--- src/rtl/unary_dot_mac_if.sv ---
`default_nettype none
// ============================================================================
//  Module   : unary_dot_mac_if
//  Purpose  : Frame-input / unary-output handshake bundle for unary_dot_mac.
//  Revision : 1.0  initial release
// ============================================================================
interface unary_dot_mac_if #(
    parameter int LANES    = 2,
    parameter int ACC_BITS = 12
);
    logic                in_valid;
    logic                in_ready;
    logic [LANES-1:0]    a;
    logic [LANES-1:0]    b;
    logic                c;
    logic                acc_mode;
    logic                acc_clear;
    logic                out;
    logic                out_valid;
    logic                out_ready;
    logic                out_last;
    logic                done;
    logic [ACC_BITS-1:0] result_bin;
    logic                sat;

    modport master (
        output in_valid, a, b, c, acc_mode, acc_clear, out_ready,
        input  in_ready, out, out_valid, out_last, done, result_bin, sat
    );

    modport slave (
        input  in_valid, a, b, c, acc_mode, acc_clear, out_ready,
        output in_ready, out, out_valid, out_last, done, result_bin, sat
    );
endinterface
`default_nettype wire

--- src/rtl/unary_dot_mac.sv ---
`default_nettype none
// ============================================================================
//  Module   : unary_dot_mac
//  Purpose  : Multi-lane unary dot product plus bias, saturating accumulate,
//             result streamed out as unary beats with backpressure.
//  Revision : 1.0  initial release
// ============================================================================
module unary_dot_mac #(
    parameter int BIN_BITS = 4,
    parameter int LANES    = 2,
    parameter int ACC_BITS = 12
) (
    input  wire logic         clk,
    input  wire logic         reset,
    unary_dot_mac_if.slave    bus
);

    localparam int c_U_BITS = 2**BIN_BITS;
    localparam int c_SW     = BIN_BITS + 1;
    localparam int c_KW     = (LANES > 1) ? $clog2(LANES) : 1;
    localparam int c_PW     = 2 * BIN_BITS;
    localparam int c_WW     = ((ACC_BITS > c_PW) ? ACC_BITS : c_PW) + 2;

    localparam logic [ACC_BITS-1:0] c_ACC_MAX   = '1;
    localparam logic [c_SW-1:0]     c_SAMP_LAST = c_SW'(c_U_BITS - 1);
    localparam logic [c_KW-1:0]     c_K_LAST    = c_KW'(LANES - 1);

    typedef enum logic [1:0] {
        S_IDLE    = 2'd0,
        S_COLLECT = 2'd1,
        S_COMPUTE = 2'd2,
        S_EMIT    = 2'd3
    } state_t;

    state_t              r_state;
    logic [BIN_BITS-1:0] r_cnt_a [LANES];
    logic [BIN_BITS-1:0] r_cnt_b [LANES];
    logic [BIN_BITS-1:0] r_cnt_c;
    logic [c_SW-1:0]     r_samp;
    logic [c_KW-1:0]     r_k;
    logic [ACC_BITS-1:0] r_acc;
    logic [ACC_BITS-1:0] r_remain;
    logic [ACC_BITS-1:0] r_result;
    logic                r_sat;
    logic                r_in_ready;
    logic                r_out_valid;
    logic                r_out_last;
    logic                r_done;

    logic [c_PW-1:0]     w_prod;
    logic [c_WW-1:0]     w_sum;
    logic                w_ovf;
    logic                w_k_last;
    logic [ACC_BITS-1:0] w_acc_next;

    function automatic logic [BIN_BITS-1:0] f_inc(input logic [BIN_BITS-1:0] v,
                                                  input logic               bit_in);
        return (bit_in && (v != '1)) ? v + 1'b1 : v;
    endfunction

    // One lane product per COMPUTE cycle; the bias joins on the last lane.
    always_comb begin
        w_k_last   = (r_k == c_K_LAST);
        w_prod     = c_PW'(r_cnt_a[r_k]) * c_PW'(r_cnt_b[r_k]);
        w_sum      = c_WW'(r_acc) + c_WW'(w_prod) + (w_k_last ? c_WW'(r_cnt_c) : '0);
        w_ovf      = (w_sum > c_WW'(c_ACC_MAX));
        w_acc_next = w_ovf ? c_ACC_MAX : w_sum[ACC_BITS-1:0];
    end

    always_ff @(posedge clk) begin
        if (reset) begin
            r_state     <= S_IDLE;
            for (int i = 0; i < LANES; i++) begin
                r_cnt_a[i] <= '0;
                r_cnt_b[i] <= '0;
            end
            r_cnt_c     <= '0;
            r_samp      <= '0;
            r_k         <= '0;
            r_acc       <= '0;
            r_remain    <= '0;
            r_result    <= '0;
            r_sat       <= 1'b0;
            r_in_ready  <= 1'b1;
            r_out_valid <= 1'b0;
            r_out_last  <= 1'b0;
            r_done      <= 1'b0;
        end else begin
            r_done <= 1'b0;
            case (r_state)
                S_IDLE: begin
                    if (bus.acc_clear) begin
                        r_acc <= '0;
                        r_sat <= 1'b0;
                    end
                    if (bus.in_valid) begin
                        if (bus.acc_clear || !bus.acc_mode) begin
                            r_acc <= '0;
                        end
                        for (int i = 0; i < LANES; i++) begin
                            r_cnt_a[i] <= BIN_BITS'(bus.a[i]);
                            r_cnt_b[i] <= BIN_BITS'(bus.b[i]);
                        end
                        r_cnt_c <= BIN_BITS'(bus.c);
                        r_samp  <= c_SW'(1);
                        r_state <= S_COLLECT;
                    end
                end

                S_COLLECT: begin
                    if (!bus.in_valid) begin
                        r_in_ready <= 1'b0;
                        r_k        <= '0;
                        r_state    <= S_COMPUTE;
                    end else begin
                        for (int i = 0; i < LANES; i++) begin
                            r_cnt_a[i] <= f_inc(r_cnt_a[i], bus.a[i]);
                            r_cnt_b[i] <= f_inc(r_cnt_b[i], bus.b[i]);
                        end
                        r_cnt_c <= f_inc(r_cnt_c, bus.c);
                        r_samp  <= r_samp + 1'b1;
                        // This sample fills the window.
                        if (r_samp == c_SAMP_LAST) begin
                            r_in_ready <= 1'b0;
                            r_k        <= '0;
                            r_state    <= S_COMPUTE;
                        end
                    end
                end

                S_COMPUTE: begin
                    r_acc <= w_acc_next;
                    if (w_ovf) begin
                        r_sat <= 1'b1;
                    end
                    if (w_k_last) begin
                        r_result <= w_acc_next;
                        if (w_acc_next == '0) begin
                            r_done     <= 1'b1;
                            r_in_ready <= 1'b1;
                            r_state    <= S_IDLE;
                        end else begin
                            r_out_valid <= 1'b1;
                            r_out_last  <= (w_acc_next == ACC_BITS'(1));
                            r_remain    <= w_acc_next;
                            r_state     <= S_EMIT;
                        end
                    end else begin
                        r_k <= r_k + 1'b1;
                    end
                end

                S_EMIT: begin
                    if (bus.out_ready) begin
                        if (r_remain == ACC_BITS'(1)) begin
                            r_out_valid <= 1'b0;
                            r_out_last  <= 1'b0;
                            r_done      <= 1'b1;
                            r_in_ready  <= 1'b1;
                            r_state     <= S_IDLE;
                        end else begin
                            r_remain   <= r_remain - 1'b1;
                            r_out_last <= (r_remain == ACC_BITS'(2));
                        end
                    end
                end

                default: begin
                    r_state <= S_IDLE;
                end
            endcase
        end
    end

    // Every emitted beat carries a 1, so the data bit simply mirrors valid.
    assign bus.out        = r_out_valid;
    assign bus.out_valid  = r_out_valid;
    assign bus.out_last   = r_out_last;
    assign bus.in_ready   = r_in_ready;
    assign bus.done       = r_done;
    assign bus.result_bin = r_result;
    assign bus.sat        = r_sat;

endmodule
`default_nettype wire

--- src/flat_wrapper.sv ---
// flat-port wrapper written by rule: the top's interface ports become plain ports
module unary_dot_mac_flat 
#(
    parameter int BIN_BITS = 4,
    parameter int LANES    = 2,
    parameter int ACC_BITS = 12
)
  (clk, reset, bus_in_valid, bus_a, bus_b, bus_c, bus_acc_mode, bus_acc_clear, bus_out_ready, bus_in_ready, bus_out, bus_out_valid, bus_out_last, bus_done, bus_result_bin, bus_sat);
  unary_dot_mac_if #(.LANES(LANES), .ACC_BITS(ACC_BITS)) bus_i ();
  input  wire logic clk;
  input  wire logic reset;
  input wire logic [$bits(bus_i.in_valid)-1:0] bus_in_valid;
  input wire logic [$bits(bus_i.a)-1:0] bus_a;
  input wire logic [$bits(bus_i.b)-1:0] bus_b;
  input wire logic [$bits(bus_i.c)-1:0] bus_c;
  input wire logic [$bits(bus_i.acc_mode)-1:0] bus_acc_mode;
  input wire logic [$bits(bus_i.acc_clear)-1:0] bus_acc_clear;
  input wire logic [$bits(bus_i.out_ready)-1:0] bus_out_ready;
  output wire logic [$bits(bus_i.in_ready)-1:0] bus_in_ready;
  output wire logic [$bits(bus_i.out)-1:0] bus_out;
  output wire logic [$bits(bus_i.out_valid)-1:0] bus_out_valid;
  output wire logic [$bits(bus_i.out_last)-1:0] bus_out_last;
  output wire logic [$bits(bus_i.done)-1:0] bus_done;
  output wire logic [$bits(bus_i.result_bin)-1:0] bus_result_bin;
  output wire logic [$bits(bus_i.sat)-1:0] bus_sat;
  assign bus_i.in_valid = bus_in_valid;
  assign bus_i.a = bus_a;
  assign bus_i.b = bus_b;
  assign bus_i.c = bus_c;
  assign bus_i.acc_mode = bus_acc_mode;
  assign bus_i.acc_clear = bus_acc_clear;
  assign bus_i.out_ready = bus_out_ready;
  assign bus_in_ready = bus_i.in_ready;
  assign bus_out = bus_i.out;
  assign bus_out_valid = bus_i.out_valid;
  assign bus_out_last = bus_i.out_last;
  assign bus_done = bus_i.done;
  assign bus_result_bin = bus_i.result_bin;
  assign bus_sat = bus_i.sat;
  unary_dot_mac #(.BIN_BITS(BIN_BITS), .LANES(LANES), .ACC_BITS(ACC_BITS)) u_core (.clk(clk), .reset(reset), .bus(bus_i));
endmodule
--- config.mk ---
export PLATFORM = ihp-sg13g2
export DESIGN_NAME = unary_dot_mac_flat
export DESIGN_NICKNAME = d
export VERILOG_FILES = /design/src/rtl/unary_dot_mac_if.sv /design/src/rtl/unary_dot_mac.sv /design/src/flat_wrapper.sv
export SDC_FILE = /design/constraint.sdc
export NUM_CORES = 1
export LEC_CHECK = 0
export BUFFER_PORTS_ARGS = -buffer_cell sg13g2_buf_4
export CELL_PAD_IN_SITES_DETAIL_PLACEMENT = 1
export CELL_PAD_IN_SITES_GLOBAL_PLACEMENT = 2
export CORE_UTILIZATION = 40
export CTS_BUF_LIST = sg13g2_buf_16
export CTS_CLUSTER_DIAMETER = 200
export DETAILED_ROUTE_END_ITERATION = 10
export GPL_ROUTABILITY_DRIVEN = 0
export HOLD_SLACK_MARGIN = 0.1
export PLACE_DENSITY = 0.81
export SLEW_MARGIN = 0
export SYNTH_ARGS = -nofsm -noshare
export SYNTH_HDL_FRONTEND = slang
export SYNTH_SLANG_ARGS = --single-unit
--- constraint.sdc ---
create_clock -name clk -period 3.4 [get_ports clk]
set_input_delay 0.17 -clock clk [delete_from_list [all_inputs] [get_ports clk]]
set_output_delay 0.17 -clock clk [all_outputs]
set_load 0.01 [all_outputs]
After elaboration in Yosys (flattened, before gate mapping)
Memory sizes are Yosys's and may differ from the RTL's. A register that Yosys moved wholly into a read port is not among the register bits.
Index checks and enable logic that the tools add are counted.
{"block": "totals", "word_cells": 160, "mem_bits_ro": 0, "mem_bits_rw": 16, "n_memories": 2, "in_bits": 11, "latch_bits": 0, "reg_bits": 53, "output_inout_bits": 18}
{"block": "classes", "bitwise_logic": 8, "shift": 0, "multipliers": 1, "reduce_logical": 24, "addsub": 10, "eq_ne": 24, "magnitude_cmp": 1, "mux": 78, "div_mod_pow": 0}
{"memory": "u_core.r_cnt_a", "depth": 2, "word_bits": 4, "rd": 3, "rd_ports_with_merged_regs": 1, "write_ports": 2, "line_no": "unary_dot_mac.sv:36", "source": "logic [BIN_BITS-1:0] r_cnt_a [LANES];"}
{"memory": "u_core.r_cnt_b", "depth": 2, "word_bits": 4, "rd": 3, "rd_ports_with_merged_regs": 1, "write_ports": 2, "line_no": "unary_dot_mac.sv:37", "source": "logic [BIN_BITS-1:0] r_cnt_b [LANES];"}
{"operator": "12-bit 2-to-1 mux", "count": 8}
{"operator": "4-bit 2-to-1 mux", "count": 16}
{"operator": "12-bit case mux with 2 select lines", "count": 2}
{"operator": "1-bit 2-to-1 mux", "count": 34}
{"operator": "12-bit by 1-bit equality test with 1-bit output (second input constant)", "count": 2}
{"operator": "4-bit by 1-bit adder with 4-bit output (second input constant)", "count": 5}
{"operator": "4-bit inequality test (second input constant)", "count": 5}
{"operator": "5-bit AND reduction", "count": 3}
{"operator": "14-bit adder", "count": 1}
{"operator": "14-bit by 12-bit greater-than comparator with 1-bit output (second input constant)", "count": 1}
{"operator": "2-bit 2-to-1 mux", "count": 7}
{"operator": "12-bit by 8-bit adder with 13-bit output", "count": 1}
{"operator": "12-bit by 2-bit equality test with 1-bit output (second input constant)", "count": 1}
{"operator": "12-bit logical NOT", "count": 1}
{"operator": "2-bit inequality test (second input constant)", "count": 6}
{"operator": "12-bit by 1-bit subtractor with 12-bit output (second input constant)", "count": 1}
{"operator": "5-bit 2-to-1 mux", "count": 2}
{"operator": "2-bit by 1-bit inequality test with 1-bit output (second input constant)", "count": 5}
{"operator": "1-bit case mux with 2 select lines", "count": 5}
{"operator": "5-bit case mux with 2 select lines", "count": 1}
{"operator": "4-bit by 4-bit multiplier with 8-bit output", "count": 1}
{"operator": "1-bit OR", "count": 8}
{"operator": "2-bit case mux with 4 select lines", "count": 1}
{"operator": "4-bit case mux with 2 select lines", "count": 1}
{"operator": "other kinds (17)", "count": 28}

Depth between registers and ports, before layout
Gate-level depths: netlist (run 1).
{"block": "depth", "depth_word": 9, "depth_mapped": 23, "depth_no_buf": 15}

Worst setup path after synthesis (run 1)
No wires, ideal clock.
{"block": "synth_path", "path_type": "flip-flop to flip-flop", "startpoint": "reg with a tool-made name", "endpoint": "reg u_core.r_remain[10]", "n_path_buf": 7, "setup_ns": 0.124, "arrival_ns": 2.712, "period_less_slack_ns": 2.836, "stages_incl_launch_ff": 23, "t_required_ns": 3.276, "slack_ns": 0.564, "path_cell_list": "dfrbpq_1 > buf_16 > buf_16 > nand3_1 > and2_1 > buf_1 > or3_1 > buf_2 > and4_1 > buf_2 > or2_1 > or3_1 > a22oi_1 > or3_1 > buf_2 > mux2_1 > nor4_2 > a21o_2 > nand4_1 > buf_4 > nor2_2 > nor4_1 > or4_1"}
{"item": "to (signal assigned)", "line_no": "unary_dot_mac.sv:145", "source": "r_remain <= w_acc_next;"}
{"item": "to (signal assigned)", "line_no": "unary_dot_mac.sv:162", "source": "r_remain <= r_remain - 1'b1;"}
{"item": "to (decl)", "line_no": "unary_dot_mac.sv:42", "source": "logic [ACC_BITS-1:0] r_remain;"}

==> flow_metrics.py, run 1 <==
metrics = {
    "grt": {
        "grt_start_max_net_pins": 17,
        "gr-total-overflow": 0,
        "grtUsageTotal_pct": 8.73,
        "grt_pass1_vias": 6339,
        "antenna_found_initial": 0,
        "grt_pass1_wl_um": 41100,
    },
    "timing": {
        "hold_viol_final": 0,
        "setup_ws_ns": 0.135,
        "finalSetupViolCount": 0,
        "tns_ns": 0,
        "clock.fmax_mhz": 306,
        "timing.final.crit_share_pct": 96.0,
        "relSlewSlack_pct": 82.9,
        "worst_pin_slew_ns": 0.428,
        "drv_fanout": 1,
        "fin_skew_ns": 0.0193,
        "final_max_slew_viol_count": 0,
        "layout_min_cycle_time_ns": 3.27,
    },
    "synthesis": {
        "synth_area_leaders": "dfrbpq_1 (31%), o21ai_1 (6.0%), nand2_1 (5.8%)",
        "yosysWarnings": 1,
        "yosys.area_share.xor_xnor_pct": 4.88,
        "synth_top_cell_area_share_pct": 31.2,
        "synth_mux_area_share_pct": 2.64,
        "syn_inst": 824,
        "synth_comb_area_leader": "simple AND/OR/NAND/NOR gates",
        "yosys.area.top_type": "dfrbpq_1",
        "syn_area_um2": 11000,
        "synth.ff_latch_count": 70,
        "avgSynthCellArea_um2": 13.3,
        "synth-simple-area-share_pct": 30.8,
        "synth-main-ff-cell": "dfrbpq_1",
        "ys_types": 39,
        "seq_area_frac_synth_pct": 31.2,
        "synth_compound_area_share_pct": 21.1,
    },
    "cells_and_area": {
        "num-nets-final": 958,
        "drive_gt1_share_pct": 8.48,
        "syn_to_final_growth_pct": 14.0,
        "antenna_cells": 0,
    },
    "setup_path": {
        "cp-start-kind": "flop",
        "critical_path_arrival_ns": 3.37,
        "crit_type": "reg2reg",
        "critical_path_required_ns": 3.51,
        "crit_path_max_fanout": 8,
        "endpoint_kind": "flop",
    },
    "route": {
        "post-route-drc-count": 0,
        "wl_per_cell_um": 27.1,
        "detail-route-antenna-nets": 0,
        "first_pass_iters": 4,
        "num_vias": 6150,
        "routed_via_density": 6.44,
        "wirelength_um": 25900,
        "drt-initial-drc-count": 332,
    },
    "clock_network": {
        "htreeDepth": 4,
        "cts_tree": "built",
        "cts_made_buffers": 17,
        "cts.sinks": 70,
        "cts.path.max_buffers": 2,
        "clock_latency_ns": 0.23,
        "cts_root_buf": "buf_16",
        "clk_pin_slew_ns": 0.02,
    },
    "pwr": {
        "finalPower_mw": 2.61,
        "p_leak_nw": 856,
        "power_density_nw_per_um2": 208,
        "ir_drop_uv": 6330,
    },
    "die": {
        "placementRows": 43,
        "ios": 29,
        "coreArea_um2": 26800,
        "start_util_pct": 41.0,
        "taps": 0,
        "die_w_um": 201,
        "die_y_um": 201,
        "dieArea_um2": 40300,
    },
    "status": {
        "status": "finished, violations left",
        "violations": "fanout limit",
    },
    "placed_design": {
        "io_buffers": 28,
        "dp_hpwl_um": 20400,
        "pre_cts_ws_ns": 0.0643,
    },
    "min_path": {
        "hp-class": "in2reg",
    },
    "flow_run": {
        "cap_violations": 0,
    },
}
==> state kept, by name (all words and copies together), names as in the netlist, named ones only <==
name                   count
u_core.bus.in_ready        1
u_core.r_k                 1
u_core.bus.out             1
u_core.r_acc              12
u_core.bus.out_last        1
u_core.r_cnt_b             8
u_core.r_remain           12
u_core.bus.done            1
u_core.bus.result_bin     12
u_core.r_samp              5
u_core.bus.sat             1
u_core.r_cnt_a             8
u_core.r_state             2
u_core.r_cnt_c             4
==> routing by layer <==
| layer | part of all wire [%] | vias to the layer above | GRT usage, % | routed length, µm |
|---|---|---|---|---|
| Metal2 | 53 | 2905 | 21.2 | 13600 |
| Metal3 | 46 | 105 | 14.4 | 11800 |
| Metal1 | - | 3140 | - | - |
| Metal4 | 1.7 | 0 | 0 | 449 |
| Metal5 | 0 | - | 0 | 0 |
==> layout by cell type, fill, tap and decap left out, types with 5 or more instances in the layout <==
cell type	instances
buf_1	78
mux2_1	16
or2_1	11
dfrbpq_1	69
a22oi_1	24
o21ai_1	73
a21o_1	18
a221oi_1	26
tiehi	70
or3_1	11
and4_1	5
and2_1	24
nand2b_1	16
nand3_1	38
a21oi_1	68
nor2b_1	12
buf_4	28
and3_1	14
buf_16	17
a21oi_2	12
nand4_1	24
nand2_1	88
nor3_1	17
nor2_1	67
xnor2_1	27
inv_1	39
nand3b_1	16
nor4_1	9
xor2_1	10
buf_2	10
==> report_power, final <==
| part | switching [mW] | internal [mW] |
|---|---|---|
| Combinational | 0.242 | 0.125 |
| Clock | 0.304 | 0.728 |
| Sequential | 0.0366 | 1.17 |
| Total | 0.583 | 2.03 |
==> kinds of logic after synthesis <==
group | Yosys count
AO/OA/AOI/OAI | 222
buffers and inverters | 110
AND/OR/NAND/NOR | 368
XOR/XNOR | 37
flip-flops | 70
other | 1
multiplexers | 16
==> path summary, 6_finish.rpt <==
path / start / endpoint / slack [ns] / cells after the start
setup / recovery: flop / u_core.r_remain[4] / 0.13 / 18
hold / removal: reset / u_core.r_cnt_b[1][0] / 0.13 / 2
setup reg to reg: flop / u_core.r_remain[4] / 0.13 / 18
hold reg to reg: u_core.bus.result_bin[9] / u_core.bus.result_bin[9] / 0.30 / 2
==> cell type report <==
cell class	instances	area [µm²]
fillers	1981	14300
tie cells	70	508
inverters	29	158
flip-flops and latches	70	3430
multi-input cells	643	6550
clock buffers	17	771
clock inverters	10	54.4
repair buffers	116	1060
==> worst max-delay path, stage by stage, from the launching register on <==
cell and delay (ns):
dfrbpq_2 0.23, buf_1 0.14, nand3_1 0.19, a221oi_1 0.28
xnor2_1 0.20, xnor2_1 0.17, a21oi_1 0.10, a21o_1 0.16
a22oi_1 0.19, buf_1 0.13, or4_1 0.09, nand4_1 0.18
nor4_2 0.26, buf_2 0.15, a21oi_2 0.11, o21ai_1 0.19
nand2_1 0.20, a21oi_1 0.11, a21o_1 0.09
==> through the flow <==
stage	hold slack (ns)	area (µm²)	utilization (%)	cells
finish	0.131	12500	46.7	955
floorplan	0.267	11500	-	893
detailed placement	0.292	11500	42.8	903
global placement	0.287	11500	42.8	903
CTS	0.108	12300	45.9	930
global route	0.117	12500	46.7	955
==> synthesized netlist by cell type, drive strengths merged, types with 11 or more instances <==
master  count
a21o       19
a21oi      80
a221oi     26
a22oi      24
and2       24
and3       16
buf        81
dfrbpq     70
inv        29
mux2       16
nand2      90
nand2b     16
nand3      38
nand3b     16
nand4      24
nor2       69
nor2b      13
nor3       19
nor4       12
o21ai      73
or2        11
or3        11
xnor2      27
==> repair_timing <==
item | CTS | global route
hold buffers | 0 | 0
hold endpoints to repair | 0 | 0
setup buffers | 0 | 25
resized for setup | 0 | 6
endpoints found under the setup margin | 0 | 32
Power figures use the tool's default switching activity.
==> run 2: changes to the inputs <==
Settings changed: CORE_UTILIZATION 40 to 37, PLACE_DENSITY 0.81 to 0.78.
Clock period 3.4 ns to 3 ns, I/O delays scaled along.
==> flow_metrics.py, run 2 (same netlist as run 1, synthesis figures left out) <==
metrics = {
    "timing": {
        "timing.final.crit_share_pct": 104,
        "drv_fanout": 1,
        "rsz0062_at_grt": "true",
        "clock.fmax_mhz": 321,
        "layout_min_cycle_time_ns": 3.11,
        "relSlewSlack_pct": 81.4,
        "worst_pin_slew_ns": 0.467,
        "final_max_slew_viol_count": 0,
        "setup_ws_ns": -0.111,
        "tns_ns": -0.787,
        "hold_viol_final": 0,
        "finalSetupViolCount": 15,
        "fin_skew_ns": 0.0122,
    },
    "cells_and_area": {
        "antenna_cells": 0,
        "final_util_pct": 45.9,
        "final_common_cell": "buf_1",
        "fillers": 2162,
        "num-nets-final": 1041,
        "final_cell_mix": "buf_1 (135), nand2_1 (81), o21ai_1 (73)",
        "syn_to_final_growth_pct": 22.1,
        "drive_gt1_share_pct": 13.9,
        "final_area_um2": 13400,
    },
    "grt": {
        "grt_pass1_wl_um": 43600,
        "gr-total-overflow": 0,
        "grt_start_max_net_pins": 17,
        "grtUsageTotal_pct": 8.66,
        "antenna_found_initial": 0,
        "grt_pass1_vias": 6644,
    },
    "placed_design": {
        "io_buffers": 28,
        "dp_hpwl_um": 21900,
        "pre_cts_ws_ns": -0.128,
        "placed_cell_area_um2": 11900,
    },
    "setup_path": {
        "endpoint_kind": "flop",
        "crit_top_cell": "buf_2",
        "cpMaxStageDelayCell": "a221oi_1",
        "crit_path_max_fanout": 8,
        "crit_type": "reg2reg",
        "cp-start-kind": "flop",
        "critical_path_arrival_ns": 3.20,
        "slowest_delay_ns": 0.24,
        "critical_path_required_ns": 3.09,
        "crit_chain": "buf_8 > nand3b_1 > a221oi_1 > or3_1 > and3_2 > o21ai_1 > a221oi_1 > a22oi_1 > buf_2 > nor3_2 > mux2_1 > nor4_2 > buf_2 > a21oi_2 > buf_1 > o21ai_1 > buf_1 > buf_2 > nand2_2 > a21oi_2",
    },
    "clock_network": {
        "htreeDepth": 4,
        "clk_pin_slew_ns": 0.02,
        "clock_latency_ns": 0.22,
        "cts_root_buf": "buf_16",
        "cts_made_buffers": 17,
        "cts.sinks": 70,
        "cts_tree": "built",
        "cts.path.max_buffers": 2,
        "cts_hold_buf": 0,
    },
    "route": {
        "routed_via_density": 6.24,
        "wirelength_um": 28400,
        "num_vias": 6482,
        "detail-route-antenna-nets": 0,
        "drt-initial-drc-count": 379,
        "first_pass_iters": 4,
        "wl_per_cell_um": 27.3,
        "post-route-drc-count": 0,
    },
    "die": {
        "ios": 29,
        "placementRows": 45,
        "die_w_um": 207,
        "coreArea_um2": 29200,
        "start_util_pct": 37.6,
        "taps": 0,
        "dieArea_um2": 43000,
        "die_y_um": 207,
    },
    "pwr": {
        "power_density_nw_per_um2": 224,
        "ir_drop_uv": 5500,
        "p_leak_nw": 955,
        "finalPower_mw": 3.01,
    },
    "flow_run": {
        "cap_violations": 0,
    },
    "status": {
        "status": "finished, violations left",
        "violations": "fanout limit, setup timing",
    },
    "min_path": {
        "hp-class": "in2reg",
    },
}
## run 2: cell count changes in the layout (fill, tap and decap cells not counted), moves of 3 or more
cell | before | now
buf_1 | 78 | 135
a21oi_1 | 68 | 56
nand2_2 | 2 | 9
nor2_2 | 2 | 8
buf_8 | 0 | 6
nand2_1 | 88 | 81
buf_2 | 10 | 29
nor2_1 | 67 | 61
dfrbpq_1 | 69 | 66
a21oi_2 | 12 | 24
dfrbpq_2 | 1 | 4
## run 2: final timing paths
path,end,cells past startpoint,start,slack [ns]
worst max register to register,u_core.bus.result_bin[1],20,flop,-0.11
worst min register to register,u_core.r_samp[4],2,u_core.r_samp[4],0.29
worst min-delay path,u_core.r_cnt_b[1][0],2,reset,0.12
worst max-delay path,u_core.bus.result_bin[1],20,flop,-0.11
## run 2: where the power goes
group / switching, mW / internal (mW)
clock: 0.356 / 0.826
combinational: 0.293 / 0.166
sequential: 0.0384 / 1.33
## run 2: final cells by class
class                           instances  area, µm²  area share (%)
Multi-Input combinational cell        643       6700            49.9
Sequential cell                        70       3440            25.6
Inverter                               29        158            1.18
Tie cell                               70        508            3.78
Clock inverter                         10       54.4           0.405
Clock buffer                           17        771            5.74
Timing Repair Buffer                  199       1810            13.4
## run 2: repair_timing
item | CTS | global route
pin swaps | 13 | 59
endpoints found under the setup margin | 25 | 40
setup buffers | 16 | 42
resized for setup | 9 | 58
## run 2: critical path, delay by kind of cell, from the launching register on
kind | cells | cell delay, ns
flops | 1 | 0.22
simple gates | 6 | 0.84
buf+inv | 6 | 0.70
compound gates | 7 | 1.03
mux | 1 | 0.20
## run 2: layer usage
metal,up-vias,global-route usage (%),routed length (µm),part of all wire (%)
Metal1,3312,-,-,-
Metal2,3038,22.0,15500,55
Metal3,132,13.4,12100,43
Metal4,0,0.0725,680,2.4
Metal5,-,0,0,0
## run 2: through the flow
| step | cells | hold WS (ns) |
|---|---|---|
| detailed placement | 954 | 0.291 |
| global route | 1038 | 0.112 |
| finish | 1038 | 0.117 |
| floorplan | 893 | 0.264 |
| CTS | 997 | 0.111 |
| global placement | 954 | 0.279 |
